==> src/rtl/ssp_cfg_sync_ctrl_if.sv <==
// ----------------------------------------------------------------------------
// ssp_cfg_sync_ctrl_if
//   Bundles the staging-write, commit, synchronizer-handshake and status
//   signals of ssp_cfg_sync_ctrl.
//
//   master : environment side (AHB slave staging writes + config synchronizer)
//            drives wr_en/wr_sel/wr_data/commit/cfg_ready, observes the rest.
//   slave  : the controller itself.
//
//   wr_en       staging write strobe
//   wr_sel      0=DADR, 1=CADR, 2=ctrl {DBIT,DLEN}=wr_data[1:0], 3=ignored
//   wr_data     staging write data
//   commit      single-cycle request to transfer staging -> active
//   cfg_ready   synchronizer ready (already in HCLK domain)
//   cfg_req     request to synchronizer
//   DADR_O/CADR_O/DLEN_O/DBIT_O  active register set
//   busy/pending/done/timeout_err status
// ----------------------------------------------------------------------------
interface ssp_cfg_sync_ctrl_if #(
    parameter int ADDR_WIDTH = 6
);
    logic                  wr_en;
    logic [1:0]            wr_sel;
    logic [ADDR_WIDTH-1:0] wr_data;
    logic                  commit;
    logic                  cfg_ready;
    logic                  cfg_req;
    logic [ADDR_WIDTH-1:0] DADR_O;
    logic [ADDR_WIDTH-1:0] CADR_O;
    logic                  DLEN_O;
    logic                  DBIT_O;
    logic                  busy;
    logic                  pending;
    logic                  done;
    logic                  timeout_err;

    modport master (
        output wr_en, wr_sel, wr_data, commit, cfg_ready,
        input  cfg_req, DADR_O, CADR_O, DLEN_O, DBIT_O,
               busy, pending, done, timeout_err
    );

    modport slave (
        input  wr_en, wr_sel, wr_data, commit, cfg_ready,
        output cfg_req, DADR_O, CADR_O, DLEN_O, DBIT_O,
               busy, pending, done, timeout_err
    );
endinterface

==> src/rtl/ssp_cfg_sync_ctrl.sv <==
// ----------------------------------------------------------------------------
// ssp_cfg_sync_ctrl
//   Bus-side sequencer for the SSP/CRC configuration path. Holds a staging
//   register set written by the AHB slave; on commit copies it into the
//   active set and runs a four-phase req/ready handshake with the
//   configuration synchronizer. One commit can be queued while a handshake
//   is running; each handshake phase is guarded by a timeout.
//
//   Ports:
//     HCLK     system clock, rising edge
//     HRESETn  asynchronous active-low reset
//     bus      ssp_cfg_sync_ctrl_if.slave (staging writes, commit,
//              cfg_req/cfg_ready handshake, active outputs, status)
//
//   Parameters:
//     ADDR_WIDTH  width of DADR/CADR (>= 2, ctrl uses wr_data[1:0])
//     TIMEOUT     cycles allowed per handshake phase (>= 8)
//     CNT_WIDTH   timeout counter width, 2**CNT_WIDTH > TIMEOUT
// ----------------------------------------------------------------------------
module ssp_cfg_sync_ctrl #(
    parameter int ADDR_WIDTH = 6,
    parameter int TIMEOUT    = 64,
    parameter int CNT_WIDTH  = 8
) (
    input  logic                 HCLK,
    input  logic                 HRESETn,
    ssp_cfg_sync_ctrl_if.slave   bus
);

    localparam logic [1:0] S_IDLE  = 2'd0;
    localparam logic [1:0] S_REQ   = 2'd1;
    localparam logic [1:0] S_REL   = 2'd2;
    localparam logic [1:0] S_ABORT = 2'd3;

    localparam logic [CNT_WIDTH-1:0] CNT_LAST = CNT_WIDTH'(TIMEOUT - 1);

    logic [1:0]            r_state;
    logic [CNT_WIDTH-1:0]  r_cnt;
    logic                  r_pending;
    logic                  r_done;
    logic                  r_terr;

    logic [ADDR_WIDTH-1:0] r_stg_dadr;
    logic [ADDR_WIDTH-1:0] r_stg_cadr;
    logic                  r_stg_dlen;
    logic                  r_stg_dbit;

    logic [ADDR_WIDTH-1:0] r_act_dadr;
    logic [ADDR_WIDTH-1:0] r_act_cadr;
    logic                  r_act_dlen;
    logic                  r_act_dbit;

    logic                  w_launch;
    logic                  w_cnt_last;

    // A launch takes either a fresh commit or the queued one; both are
    // served from the staging contents present at this edge.
    assign w_launch   = (r_state == S_IDLE) && (bus.commit || r_pending);
    assign w_cnt_last = (r_cnt == CNT_LAST);

    // ------------------------------------------------------------------
    // Staging set: written in any state, never touches the active set.
    // A write coinciding with a launch lands here only; the launch copies
    // the pre-write value because both read r_stg_* at the same edge.
    // ------------------------------------------------------------------
    always_ff @(posedge HCLK or negedge HRESETn) begin
        if (!HRESETn) begin
            r_stg_dadr <= '0;
            r_stg_cadr <= '0;
            r_stg_dlen <= 1'b0;
            r_stg_dbit <= 1'b0;
        end else if (bus.wr_en) begin
            case (bus.wr_sel)
                2'd0: r_stg_dadr <= bus.wr_data;
                2'd1: r_stg_cadr <= bus.wr_data;
                2'd2: begin
                    r_stg_dlen <= bus.wr_data[0];
                    r_stg_dbit <= bus.wr_data[1];
                end
                default: ;
            endcase
        end
    end

    // ------------------------------------------------------------------
    // Active set: changes only on the IDLE->REQ edge, so it is already
    // stable by the time the synchronizer sees cfg_req.
    // ------------------------------------------------------------------
    always_ff @(posedge HCLK or negedge HRESETn) begin
        if (!HRESETn) begin
            r_act_dadr <= '0;
            r_act_cadr <= '0;
            r_act_dlen <= 1'b0;
            r_act_dbit <= 1'b0;
        end else if (w_launch) begin
            r_act_dadr <= r_stg_dadr;
            r_act_cadr <= r_stg_cadr;
            r_act_dlen <= r_stg_dlen;
            r_act_dbit <= r_stg_dbit;
        end
    end

    // ------------------------------------------------------------------
    // Pending: any commit outside IDLE (including the REL->IDLE exit
    // cycle) is queued; repeated commits merge into the one slot.
    // ------------------------------------------------------------------
    always_ff @(posedge HCLK or negedge HRESETn) begin
        if (!HRESETn) begin
            r_pending <= 1'b0;
        end else if (r_state != S_IDLE) begin
            if (bus.commit)
                r_pending <= 1'b1;
        end else if (w_launch) begin
            r_pending <= 1'b0;
        end
    end

    // ------------------------------------------------------------------
    // Handshake FSM with per-phase timeout. The counter is zeroed on
    // every phase entry, so it never needs to saturate.
    // ------------------------------------------------------------------
    always_ff @(posedge HCLK or negedge HRESETn) begin
        if (!HRESETn) begin
            r_state <= S_IDLE;
            r_cnt   <= '0;
            r_done  <= 1'b0;
            r_terr  <= 1'b0;
        end else begin
            r_done <= 1'b0;
            case (r_state)
                S_IDLE: begin
                    if (w_launch) begin
                        r_state <= S_REQ;
                        r_cnt   <= '0;
                        r_terr  <= 1'b0;
                    end
                end
                S_REQ: begin
                    if (bus.cfg_ready) begin
                        r_state <= S_REL;
                        r_cnt   <= '0;
                    end else if (w_cnt_last) begin
                        r_state <= S_ABORT;
                        r_terr  <= 1'b1;
                    end else begin
                        r_cnt <= r_cnt + CNT_WIDTH'(1);
                    end
                end
                S_REL: begin
                    if (!bus.cfg_ready) begin
                        r_state <= S_IDLE;
                        r_done  <= 1'b1;
                    end else if (w_cnt_last) begin
                        r_state <= S_ABORT;
                        r_terr  <= 1'b1;
                    end else begin
                        r_cnt <= r_cnt + CNT_WIDTH'(1);
                    end
                end
                default: begin
                    // ABORT: wait for the synchronizer to release before
                    // accepting new work; no timeout here.
                    if (!bus.cfg_ready)
                        r_state <= S_IDLE;
                end
            endcase
        end
    end

    // cfg_req decodes directly from the state register so it rises on the
    // same edge as the active-set copy and falls asynchronously on reset.
    assign bus.cfg_req     = (r_state == S_REQ);
    assign bus.busy        = (r_state != S_IDLE);
    assign bus.pending     = r_pending;
    assign bus.done        = r_done;
    assign bus.timeout_err = r_terr;
    assign bus.DADR_O      = r_act_dadr;
    assign bus.CADR_O      = r_act_cadr;
    assign bus.DLEN_O      = r_act_dlen;
    assign bus.DBIT_O      = r_act_dbit;

endmodule

==> src/flat_wrapper.sv <==
// flat-port wrapper written by rule: the top's interface ports become plain ports
module ssp_cfg_sync_ctrl_flat 
#(
    parameter int ADDR_WIDTH = 6,
    parameter int TIMEOUT    = 64,
    parameter int CNT_WIDTH  = 8
)
  (HCLK, HRESETn, bus_wr_en, bus_wr_sel, bus_wr_data, bus_commit, bus_cfg_ready, bus_cfg_req, bus_DADR_O, bus_CADR_O, bus_DLEN_O, bus_DBIT_O, bus_busy, bus_pending, bus_done, bus_timeout_err);
  ssp_cfg_sync_ctrl_if #(.ADDR_WIDTH(ADDR_WIDTH)) bus_i ();
  input  logic HCLK;
  input  logic HRESETn;
  input wire logic [$bits(bus_i.wr_en)-1:0] bus_wr_en;
  input wire logic [$bits(bus_i.wr_sel)-1:0] bus_wr_sel;
  input wire logic [$bits(bus_i.wr_data)-1:0] bus_wr_data;
  input wire logic [$bits(bus_i.commit)-1:0] bus_commit;
  input wire logic [$bits(bus_i.cfg_ready)-1:0] bus_cfg_ready;
  output wire logic [$bits(bus_i.cfg_req)-1:0] bus_cfg_req;
  output wire logic [$bits(bus_i.DADR_O)-1:0] bus_DADR_O;
  output wire logic [$bits(bus_i.CADR_O)-1:0] bus_CADR_O;
  output wire logic [$bits(bus_i.DLEN_O)-1:0] bus_DLEN_O;
  output wire logic [$bits(bus_i.DBIT_O)-1:0] bus_DBIT_O;
  output wire logic [$bits(bus_i.busy)-1:0] bus_busy;
  output wire logic [$bits(bus_i.pending)-1:0] bus_pending;
  output wire logic [$bits(bus_i.done)-1:0] bus_done;
  output wire logic [$bits(bus_i.timeout_err)-1:0] bus_timeout_err;
  assign bus_i.wr_en = bus_wr_en;
  assign bus_i.wr_sel = bus_wr_sel;
  assign bus_i.wr_data = bus_wr_data;
  assign bus_i.commit = bus_commit;
  assign bus_i.cfg_ready = bus_cfg_ready;
  assign bus_cfg_req = bus_i.cfg_req;
  assign bus_DADR_O = bus_i.DADR_O;
  assign bus_CADR_O = bus_i.CADR_O;
  assign bus_DLEN_O = bus_i.DLEN_O;
  assign bus_DBIT_O = bus_i.DBIT_O;
  assign bus_busy = bus_i.busy;
  assign bus_pending = bus_i.pending;
  assign bus_done = bus_i.done;
  assign bus_timeout_err = bus_i.timeout_err;
  ssp_cfg_sync_ctrl #(.ADDR_WIDTH(ADDR_WIDTH), .TIMEOUT(TIMEOUT), .CNT_WIDTH(CNT_WIDTH)) u_core (.HCLK(HCLK), .HRESETn(HRESETn), .bus(bus_i));
endmodule
==> config.mk <==
export PLATFORM = ihp-sg13g2
export DESIGN_NAME = ssp_cfg_sync_ctrl_flat
export DESIGN_NICKNAME = d
export VERILOG_FILES = /design/src/rtl/ssp_cfg_sync_ctrl_if.sv /design/src/rtl/ssp_cfg_sync_ctrl.sv /design/src/flat_wrapper.sv
export SDC_FILE = /design/constraint.sdc
export NUM_CORES = 1
export LEC_CHECK = 0
export BUFFER_PORTS_ARGS = -buffer_cell sg13g2_buf_4
export CORE_MARGIN = 20
export CORE_UTILIZATION = 50
export DETAILED_ROUTE_END_ITERATION = 7
export PLACE_DENSITY = 0.79
export SKIP_LAST_GASP = 1
export SLEW_MARGIN = 20
export SYNTH_ARGS = -nofsm -noshare
export SYNTH_HDL_FRONTEND = slang
export SYNTH_SLANG_ARGS = --single-unit
==> constraint.sdc <==
create_clock -name HCLK -period 1.1 [get_ports HCLK]
set_input_delay 0.22 -clock HCLK [delete_from_list [all_inputs] [get_ports HCLK]]
set_output_delay 0.22 -clock HCLK [all_outputs]
set_load 0.02 [all_outputs]
Word level (Yosys, flattened, before mapping)
Index checks and enable logic that the tools add are counted.
{ "word_totals": {"mem_count": 0, "mem_bits_ro": 0, "ram_bits": 0, "in_bits": 13, "out_inout_bits": 19, "reg_bits": 41, "latch_bits": 0, "elab_cells": 58} }
{ "op_classes": {"n_div": 0, "add_sub_neg": 1, "multipliers": 0, "order_cmp": 0, "bitwise": 0, "n_eq_ne": 10, "n_reduce_logical": 14, "muxes": 20, "shift": 0} }
{ "op_table": {"columns": ["cell", "n"], "rows": [
  ["8-bit two-way mux", 4],
  ["8-bit one-hot mux with 3 select lines", 1],
  ["2-bit two-way mux", 5],
  ["2-bit AND reduction", 5],
  ["8-bit by 1-bit adder with 8-bit output, second input constant", 1],
  ["8-bit by 6-bit == test with 1-bit output, second input constant", 1],
  ["1-bit two-way mux", 8],
  ["2-bit inequality test, second input constant", 3],
  ["2-bit one-hot mux with 3 select lines", 1],
  ["2-bit by 1-bit == test with 1-bit output, second input constant", 2],
  ["2-bit == test, second input constant", 2],
  ["2-bit logical NOT", 2],
  ["4-bit by 1-bit inequality test with 1-bit output, second input constant", 1],
  ["4-bit AND reduction", 1],
  ["2-bit nonzero test", 2],
  ["1-bit one-hot mux with 3 select lines", 1],
  ["3-bit AND reduction", 1],
  ["3-bit nonzero test", 1],
  ["2-bit by 1-bit inequality test with 1-bit output, second input constant", 1],
  ["1-bit logical AND", 1],
  ["1-bit logical OR", 1]
]} }

Longest topological paths before layout
Gate-level depths: netlist (run 1).
{ "depth": {"word_depth": 4, "ltp_mapped": 6} }

Worst setup path after synthesis (run 1)
OpenSTA, ideal clock, no wires.
{ "synth_timing": {"path_type": "register to register", "start": "reg u_core.r_cnt[1]", "end": "reg u_core.r_cnt[7]", "path_slack_ns": 0.175, "path_stages_with_launch": 5, "t_required_ns": 0.978, "period_less_slack_ns": 0.925, "arrival_ns": 0.803, "path_cell_list": "dfrbpq_1 and4_2 nand3_1 nor3_1 mux2_1"} }
{ "synth_between": {"elab_chain_cells": 4, "elab_cells_between_ends": 6, "classes_between": "add/sub: 1; eq/ne: 1; mux: 4"} }
{ "synth_lines": {"columns": ["element", "line", "source"], "rows": [
  ["start: declaration", "ssp_cfg_sync_ctrl.sv:38", "logic [CNT_WIDTH-1:0] r_cnt;"],
  ["start signal: assignment", "ssp_cfg_sync_ctrl.sv:146", "r_cnt <= r_cnt + CNT_WIDTH'(1);"],
  ["start signal: assignment", "ssp_cfg_sync_ctrl.sv:157", "r_cnt <= r_cnt + CNT_WIDTH'(1);"],
  ["8-bit by 1-bit adder with 8-bit output or 8-bit by 6-bit == test with 1-bit output (tied branches)", "ssp_cfg_sync_ctrl.sv:146, ssp_cfg_sync_ctrl.sv:157, ssp_cfg_sync_ctrl.sv:59", null],
  ["8-bit two-way mux *", "ssp_cfg_sync_ctrl.sv:142, ssp_cfg_sync_ctrl.sv:153", null],
  ["8-bit two-way mux, on equally long branches", "ssp_cfg_sync_ctrl.sv:150, ssp_cfg_sync_ctrl.sv:139", null],
  ["8-bit one-hot mux with 3 select lines *", "ssp_cfg_sync_ctrl.sv:130", "case (r_state)"]
]} }
Mark *: on every way between the ends. The rest lies on a longest branch, timed or not. The select of a mux whose other input is x is not followed.
A chain may end at the register's enable or synchronous reset.

Worst setup path in the final report (run 1)
{ "layout_timing": {"start": "reg u_core.r_cnt[2]", "end": "reg u_core.r_cnt[7]"} }
The elaborated chain is that of the path after synthesis.

==> impl_metrics.tcl, run 1 <==
set metrics [dict create \
    track_usage 0.05728 \
    wl_metal3_mm 2.220 \
    required_ps 1210 \
    p_leak_uw 0.1598 \
    crit_path_max_incr_delay_ps 230 \
    synth_flop_cell "dfrbpq_1" \
    fin_nets 216 \
    yosysMostFrequentCell "dfrbpq_1" \
    grt_pass1_vias 1375 \
    cts_buffers 9 \
    postCtsSetupBuffers 0 \
    fmax_mhz 965.9 \
    final_area_um2 3952 \
    ctsResizeCount 0 \
    hold_violations 0 \
    maxCapViolCount 0 \
    crit_fanout 5 \
    slew_headroom 0.8811 \
    tns_ps 0 \
    postCtsHoldBufs 0 \
    clkSinkCount 41 \
    critPathBufInv 0 \
    crit_family "simple AND/OR/NAND/NOR gates" \
    dieArea_um2 14590 \
    grt_max_degree 9 \
    ant_nets 0 \
    synth_largest_area_cell "dfrbpq_1" \
    io_pins 32 \
    layout_min_cycle_time_ps 1035 \
    crit_slowest_cell "and4_2" \
    cts_tree "done" \
    via_per_inst 5.952 \
    taps 0 \
    drv_fanout 0 \
    crit_chain "and4_2 -> nand3_1 -> nor3_2 -> mux2_1" \
    multi_input_area_um2 1141 \
    cts.htree.levels 3 \
    final_max_slew_viol_count 0 \
    tightest_slew_ps 298.1 \
    wl_metal2_mm 2.963 \
    place_hpwl_mm 4.237 \
    cts_root_buffer "buf_4" \
    core_area_um2 6060 \
    drive_gt1_frac 0.2308 \
    whs_ps 150.7 \
    synth-seq-area-share 0.6154 \
    drt_iter0_markers 81 \
    ir_drop_mv 9.123 \
    yosys_warnings 1 \
    wirelength_mm 5.357 \
    synthTopCellsByCount "41 x dfrbpq_1, 29 x mux2_1, 14 x o21ai_1, 10 x inv_1, 10 x nor2_1" \
    synth_top_area_share 0.6154 \
    gp_congestion 0.5016 \
    start_kind "register" \
    hold_path.class "input pin to register" \
    antenna_found_initial 0 \
    crit_arrival_ps 1150 \
    syn_to_final_growth_pct 21.07 \
    netlist_area_um2 3264 \
    syn_area_per_cell_um2 21.91 \
    fp.dieW_um 120.8 \
    port_buffers 31 \
    wl_metal4_um 173 \
    crit_path_end_kind "register" \
    row_count 20 \
    syn_nets 162 \
    placed_cell_area_um2 3772 \
    nFillCells 285 \
    drc 0 \
    ff_latch_area_um2 2009 \
    setup_violations 0 \
    synth_cell_type_count 26 \
    dp_slack_ps 41.18 \
    clock_skew_ps 5.723 \
    synthTopCellsByArea "dfrbpq_1 62%, mux2_1 16%, o21ai_1 3.9%" \
    timing.final.ws_setup_ps 64.70 \
    first_pass_iters 4 \
    clk_path_buf_depth 2 \
    start_util 0.5386 \
    grt_pass1_wl_mm 8.964 \
    ys_ff_latch 41 \
    path_clk_slew_ps 50 \
    vias 1238 \
    power_density_nw_per_um2 1194 \
    routedWlPerCell_um 25.75 \
    worstSetupPathType "register to register" \
    synthCells 149 \
    die_h_um 120.8 \
    fin_crit_sh 0.9412 \
    clock_latency_ps 220 \
    rsz0062_at_grt "true" \
    grt_overflow 0 \
    diodes 0 \
    status "completed" \
]
-- report_power, final --
group	total [uW]	switching [uW]	internal, uW
sequential	2770	177	2600
combinational	1300	591	707
clock	649	330	319
total	4720	1100	3620
-- final timing paths --
check                      slack (ps)  cells past startpoint                          startpoint                            endpoint
max in group asynchronous         520                      3                             HRESETn       u_core.bus.DBIT_O$_DFFE_PN0P_
hold / removal                    150                      2                       bus_cfg_ready           u_core.bus.done$_DFF_PN0_
min in group asynchronous         200                      1                             HRESETn         u_core.r_cnt[4]$_DFFE_PN0P_
setup reg to reg                   60                      4         u_core.r_cnt[2]$_DFFE_PN0P_         u_core.r_cnt[7]$_DFFE_PN0P_
hold reg to reg                   290                      2  u_core.bus.timeout_err$_DFFE_PN0P_  u_core.bus.timeout_err$_DFFE_PN0P_
setup / recovery                   60                      4         u_core.r_cnt[2]$_DFFE_PN0P_         u_core.r_cnt[7]$_DFFE_PN0P_
-- layout by cell type (no fill, tap or decap) --
cell type,n
nand3_1,3
nand4_1,1
nor2b_1,4
nor3_2,2
and2_1,1
mux2_1,29
buf_4,40
a21oi_1,8
buf_1,14
a221oi_1,1
and4_2,2
nand2b_2,1
nand2b_1,2
o21ai_1,14
nor2_1,10
or3_1,1
nand3b_1,3
and3_1,1
inv_1,17
nor3_1,2
dfrbpq_1,41
nand2_1,6
a22oi_1,2
buf_2,3
-- layer usage --
metal   GRT usage  share of wire
Metal3    0.08581           0.41
Metal5          0              0
Metal2     0.1500           0.55
Metal4   0.001659          0.032
-- kinds of logic after synthesis --
group                  Yosys count  synth area share
AOI/OAI and AO/OA               25           0.07224
and+or+nand+nor                 39            0.1134
muxes                           29            0.1612
DFF                             41            0.6154
buffers and inverters           15           0.03780
-- cell type report --
type	count	share of cell area
clock buffer	9	0.03306
sequential	41	0.5083
timing repair buffer	48	0.1465
multi-input combinational	93	0.2888
inverter	10	0.01377
clock inverter	7	0.009642
-- sequential cells by signal, summed over array words and instances, names as in the netlist --
signal                  flops
u_core.r_state              2
u_core.r_stg_dadr           6
u_core.bus.CADR_O           6
u_core.bus.DLEN_O           1
u_core.r_stg_dlen           1
u_core.bus.pending          1
u_core.bus.timeout_err      1
u_core.bus.DADR_O           6
u_core.bus.done             1
u_core.bus.DBIT_O           1
u_core.r_stg_cadr           6
u_core.r_cnt                8
u_core.r_stg_dbit           1
-- through the flow --
step / total power [uW] / utilization / cells
6_report: 4720 / 0.6521 / 208
5_1_grt: 4961 / 0.6521 / 208
4_1_cts: 4774 / 0.6503 / 208
3_5_place_dp: 4120 / 0.6225 / 192
3_3_place_gp: 4071 / 0.6225 / 192
2_1_floorplan: 3533 / - / 149
(Power assumes the default switching activity.)
==> inputs of run 2 (changes only) <==
ABC_AREA = 1   (was unset)
==> run 2 against run 1 <==
Clock power is 3.2% higher. Total power shrank 2.3%. Non-clock buffer count shrank 2. Combinational power down 5%. Utilization increased by 0.78 points. Hold slack improved by 9.9 ps. Cell count grew 11%.
==> impl_metrics.tcl, run 2 <==
set metrics [dict create \
    vias 1333 \
    crit_path_max_incr_delay_ps 200 \
    largest_register_ff_count 8 \
    crit_chain "buf_1 -> nand2_1 -> inv_1 -> buf_4" \
    drive_gt1_frac 0.2554 \
    wl_metal3_mm 2.470 \
    clock_latency_ps 230 \
    p_clk_frac 0.145 \
    first_pass_iters 4 \
    synth_flop_cell "dfrbpq_1" \
    drt_iter0_markers 98 \
    netlist_area_um2 3259 \
    power_frac_seq 0.587 \
    dieArea_um2 14580 \
    status "completed" \
    power_density_nw_per_um2 1153 \
    cts_tree "done" \
    p_sw_uw 1107 \
    start_kind "register" \
    regMostFlops "u_core.r_cnt" \
    syn_nets 185 \
    instances_no_fill 231 \
    crit_arrival_ps 820 \
    clk_path_buf_depth 2 \
    drc 0 \
    fp.dieW_um 120.7 \
    track_usage 0.05713 \
    swShare 0.2400 \
    core_area_um2 6060 \
    port_buffers 31 \
    fin_nets 239 \
    fin_crit_sh 0.9485 \
    p_total_uw 4610 \
    crit_fanout 6 \
    slew_headroom 0.9049 \
    layout_min_cycle_time_ps 1043 \
    timing.final.ws_setup_ps 56.68 \
    ir_drop_mv 8.209 \
    ant_nets 0 \
    final_common_cell "buf_4" \
    wirelength_mm 5.474 \
    yosysMostFrequentCell "dfrbpq_1" \
    die_h_um 120.7 \
    grt_pass1_wl_mm 8.978 \
    maxCapViolCount 0 \
    ys_ff_latch 41 \
    grt_overflow 0 \
    routedWlPerCell_um 23.70 \
    antenna_found_initial 0 \
    rr_endpoint "u_core.r_cnt[7]$_DFFE_PN0P_" \
    dp_slack_ps -6.394 \
    crit_slowest_cell "dfrbpq_1" \
    gp_congestion 0.5269 \
    clkSinkCount 41 \
    cts.htree.levels 3 \
    setup_violations 0 \
    synthCells 172 \
    path_clk_slew_ps 50 \
    syn_to_final_growth_pct 22.72 \
    crit_path_end "bus_cfg_req" \
    synthTopCellsByArea "dfrbpq_1 62%, mux2_1 7.8%, nand2_1 7.6%" \
    final_max_slew_viol_count 0 \
    diodes 0 \
    synth_top_area_share 0.6164 \
    fmax_mhz 958.5 \
    place_hpwl_mm 4.116 \
    start_util 0.5377 \
    via_per_inst 5.771 \
    row_count 20 \
    grt_pass1_vias 1476 \
    synth_largest_area_cell "dfrbpq_1" \
    cts_buffers 9 \
    reg2reg_from "u_core.r_cnt[0]$_DFFE_PN0P_" \
    rsz0062_at_grt "true" \
    r2r_cells 7 \
    crit_path_end_kind "output port" \
    required_ps 880 \
    cts_root_buffer "buf_4" \
    synthTopCellsByCount "41 x dfrbpq_1, 34 x nand2_1, 21 x o21ai_1, 18 x inv_1, 14 x mux2_1" \
    internal_power_uw 3504 \
    io_pins 32 \
    wl_metal2_mm 2.921 \
    yosys_warnings 1 \
    synth_cell_type_count 23 \
    taps 0 \
    wl_metal4_um 82 \
    p_leak_uw 0.1562 \
    grt_max_degree 9 \
    worstSetupPathType "register to output port" \
    r2r_setup_slack_ps 70 \
    syn_area_per_cell_um2 18.95 \
    p_comb_frac 0.267 \
    tightest_slew_ps 238.5 \
    startpoint "u_core.r_state[0]$_DFFE_PN0P_" \
    synth-seq-area-share 0.6164 \
    drv_fanout 0 \
    place_inst 214 \
    most-common-layout-cells "43 x buf_4, 40 x dfrbpq_1, 34 x nand2_1" \
    hold_path.class "input pin to register" \
    clock_skew_ps 6.645 \
    hold_violations 0 \
]
-- run 2: power groups by stage --
stage               Clock, uW  Sequential (uW)  Combinational [uW]
global route              740             2740                1340
global placement            0             2720                1190
CTS                       687             2710                1240
detailed placement          0             2730                1230
finish                    670             2710                1230
floorplan                   0             2840                 537
-- run 2: stage by stage --
step	area (um^2)	hold WS [ps]	util	TNS [ps]
after floorplan	3259	267.6	-	0
after global placement	3803	278.9	0.6275	0
after detailed placement	3803	282.1	0.6275	-8.499
after CTS	3986	148.4	0.6578	0
after global routing	3999	139.9	0.6599	-27.64
final	3999	160.6	0.6599	0
-- run 2: worst min path at each step --
stage,startpoint,cells past startpoint,end
floorplan,u_core.r_stg_cadr[0]$_DFFE_PN0P_,2,u_core.r_stg_cadr[0]$_DFFE_PN0P_
global placement,u_core.r_stg_cadr[4]$_DFFE_PN0P_,2,u_core.r_stg_cadr[4]$_DFFE_PN0P_
detailed placement,u_core.r_stg_cadr[0]$_DFFE_PN0P_,2,u_core.r_stg_cadr[0]$_DFFE_PN0P_
CTS,bus_cfg_ready,2,u_core.bus.done$_DFF_PN0_
global route,bus_cfg_ready,2,u_core.bus.done$_DFF_PN0_
finish,bus_cfg_ready,2,u_core.bus.done$_DFF_PN0_
-- run 2: final cells by class --
class | count | area (um^2)
Timing Repair Buffer | 46 | 584.2
Clock inverter | 7 | 38.10
Fill cell | 292 | 2061
Inverter | 21 | 152.4
Sequential cell | 41 | 2010
Multi-Input combinational cell | 107 | 1083
Clock buffer | 9 | 130.6
-- run 2: routing by layer --
layer / track usage / vias to the layer above / share of wire
Metal1: - / 708 / -
Metal2: 0.1393 / 612 / 0.53
Metal3: 0.09332 / 13 / 0.45
Metal4: 0.001659 / 0 / 0.015
Metal5: 0 / - / 0
-- run 2: cells by family (layout without fill, tap and decap cells) --
logic type	after synthesis	in the layout	share of synthesized area
xor gates and xnor gates	5	5	0.02227
muxes	14	14	0.07795
and+or+nand+nor	59	59	0.1459
AOI/OAI and AO/OA	29	29	0.08408
buffers and inverters	24	83	0.05345
DFF	41	41	0.6164
-- run 2: repair_timing --
action	in CTS	in global routing
pin swaps	0	1
hold buffers	0	0
endpoints found under the setup margin	2	9
gates resized for setup	0	5
setup buffers	1	0
-- run 2: worst max-delay path: cells and delay by family, from the launching register on --
| kind | cells | cell delay, ps |
|---|---|---|
| DFF | 1 | 200 |
| and+or+nand+nor | 1 | 100 |
| buffers and inverters | 3 | 300 |
==> inputs of run 3 (changes only) <==
MAX_ROUTING_LAYER = Metal4   (was unset)
==> run 3 against run 2 <==
Clock-buffer cell count stayed put. Non-clock buffer count stayed put. Hold slack hardly changed. Sequential share of layout area stayed put. Critical path depth stayed put. Maximum frequency hardly changed. Global-route usage is 2.2 points higher. Clock skew is 0.61 ps lower. Critical endpoint unchanged.
==> impl_metrics.tcl, run 3 (synthesized netlist as in run 2, its figures left out) <==
set metrics [dict create \
    dieArea_um2 14580 \
    cts_buffers 9 \
    grt_overflow 0 \
    r2r_setup_slack_ps 70 \
    die_h_um 120.7 \
    clock_skew_ps 6.036 \
    clk_path_buf_depth 2 \
    multi_input_area_um2 1083 \
    use_metal4 0.001659 \
    antenna_found_initial 0 \
    top_usage_layer "Metal2" \
    p_total_uw 4607 \
    r2r_cells 7 \
    diodes 0 \
    start_kind "register" \
    worstSetupPathType "register to output port" \
    crit_arrival_ps 820 \
    grt_pass1_wl_mm 8.978 \
    track_usage 0.07950 \
    wl_metal2_mm 2.921 \
    rr_endpoint "u_core.r_cnt[7]$_DFFE_PN0P_" \
    most-common-layout-cells "43 x buf_4, 40 x dfrbpq_1, 34 x nand2_1" \
    crit_slowest_cell "dfrbpq_1" \
    grt_util_metal2 0.1390 \
    final_max_slew_viol_count 0 \
    swShare 0.2395 \
    power_density_nw_per_um2 1152 \
    crit_family "buffers and inverters" \
    rsz0062_at_grt "true" \
    start_util 0.5377 \
    drive_gt1_frac 0.2554 \
    reg2reg_from "u_core.r_cnt[0]$_DFFE_PN0P_" \
    hp-start "bus_cfg_ready" \
    status "completed" \
    p_clk_frac 0.145 \
    final_area_um2 3999 \
    clock_latency_ps 220 \
    core_area_um2 6060 \
    cts.htree.levels 3 \
    io_pins 32 \
    tightest_slew_ps 240.4 \
    drt_iter0_markers 107 \
    final_common_cell "buf_4" \
    slew_headroom 0.9041 \
    wl_metal4_um 94 \
    fin_crit_sh 0.9486 \
    min_to "u_core.bus.done$_DFF_PN0_" \
    placed_cell_area_um2 3803 \
    row_count 20 \
    first_pass_iters 4 \
    grtUsagemetal3 0.09332 \
    crit_path_end_kind "output port" \
    hold_path.class "input pin to register" \
    cts_tree "done" \
    ff_latch_area_um2 2010 \
    crit_fanout 6 \
    port_buffers 31 \
    ir_drop_mv 8.199 \
    drv_fanout 0 \
    clkSinkCount 41 \
    place_hpwl_mm 4.116 \
    layout_min_cycle_time_ps 1043 \
    syn_to_final_growth_pct 22.72 \
    maxCapViolCount 0 \
    fmax_mhz 958.4 \
    vias 1326 \
    largest_register_ff_count 8 \
    gp_congestion 0.6533 \
    nFillCells 292 \
    setup_violations 0 \
    taps 0 \
    via_per_inst 5.740 \
    grt_pass1_vias 1484 \
    hold_violations 0 \
    regMostFlops "u_core.r_cnt" \
    crit_chain "buf_1 -> nand2_1 -> inv_1 -> buf_4" \
    fin_nets 239 \
    crit_path_max_incr_delay_ps 200 \
    ant_nets 0 \
    p_leak_uw 0.1562 \
    routedWlPerCell_um 23.65 \
    hold_depth 2 \
    startpoint "u_core.r_state[0]$_DFFE_PN0P_" \
    fp.dieW_um 120.7 \
    power_frac_seq 0.588 \
    required_ps 880 \
    drc 0 \
    critPathBufInv 3 \
    internal_power_uw 3504 \
    grt_max_degree 9 \
    path_clk_slew_ps 50 \
    wirelength_mm 5.463 \
    cts_root_buffer "buf_4" \
    utilization 0.6599 \
    p_sw_uw 1103 \
    p_comb_frac 0.267 \
    wl_metal3_mm 2.447 \
]
[run 3: power by group through the flow]
stage / combinational (uW) / clock (uW) / sequential, uW
floorplan: 537 / 0 / 2840
global placement: 1190 / 0 / 2720
detailed placement: 1230 / 0 / 2730
CTS: 1240 / 687 / 2710
global route: 1340 / 738 / 2740
finish: 1230 / 667 / 2710
[run 3: through the flow]
stage	hold WS [ps]	instances	setup WS, ps	setup TNS (ps)
5_1_grt	139.9	231	-13.26	-27.61
2_1_floorplan	267.6	172	72.39	0
6_report	161.1	231	56.54	0
3_3_place_gp	278.9	214	94.64	0
4_1_cts	148.4	231	30.86	0
3_5_place_dp	282.1	214	-6.394	-8.499
[run 3: how the worst max path moves through the flow]
stage	cells after the start	slack, ps	to
detailed placement	6	-6	u_core.r_cnt[0]$_DFFE_PN0P_
finish	4	60	bus_cfg_req
floorplan	6	70	u_core.bus.timeout_err$_DFFE_PN0P_
global placement	9	90	u_core.r_cnt[5]$_DFFE_PN0P_
CTS	8	30	u_core.r_cnt[1]$_DFFE_PN0P_
global route	4	-10	bus_cfg_req
[run 3: area by class of cell]
type                            count  share of cell area
Timing Repair Buffer               46              0.1461
Clock buffer                        9             0.03267
Inverter                           21             0.03811
Sequential cell                    41              0.5027
Multi-Input combinational cell    107              0.2709
Clock inverter                      7            0.009528
[run 3: worst reg2reg max path: stages, from the launching register on]
cell	delay, ps
dfrbpq_1	230
nand2_2	100
nor3_2	120
nand3_1	150
nor2b_1	110
nand2_1	60
nand2b_1	50
nor2b_1	100
[run 3: what timing repair did]
item / in CTS / in global routing
setup buffers: 1 / 0
resized for setup: 0 / 5
hold buffers: 0 / 0
pin swaps: 0 / 1
endpoints found under the setup margin: 2 / 9
[run 3: layer usage]
metal | up-vias | share of wire
Metal5 | - | 0
Metal4 | 0 | 0.017
Metal3 | 17 | 0.45
Metal2 | 600 | 0.53
Metal1 | 709 | -
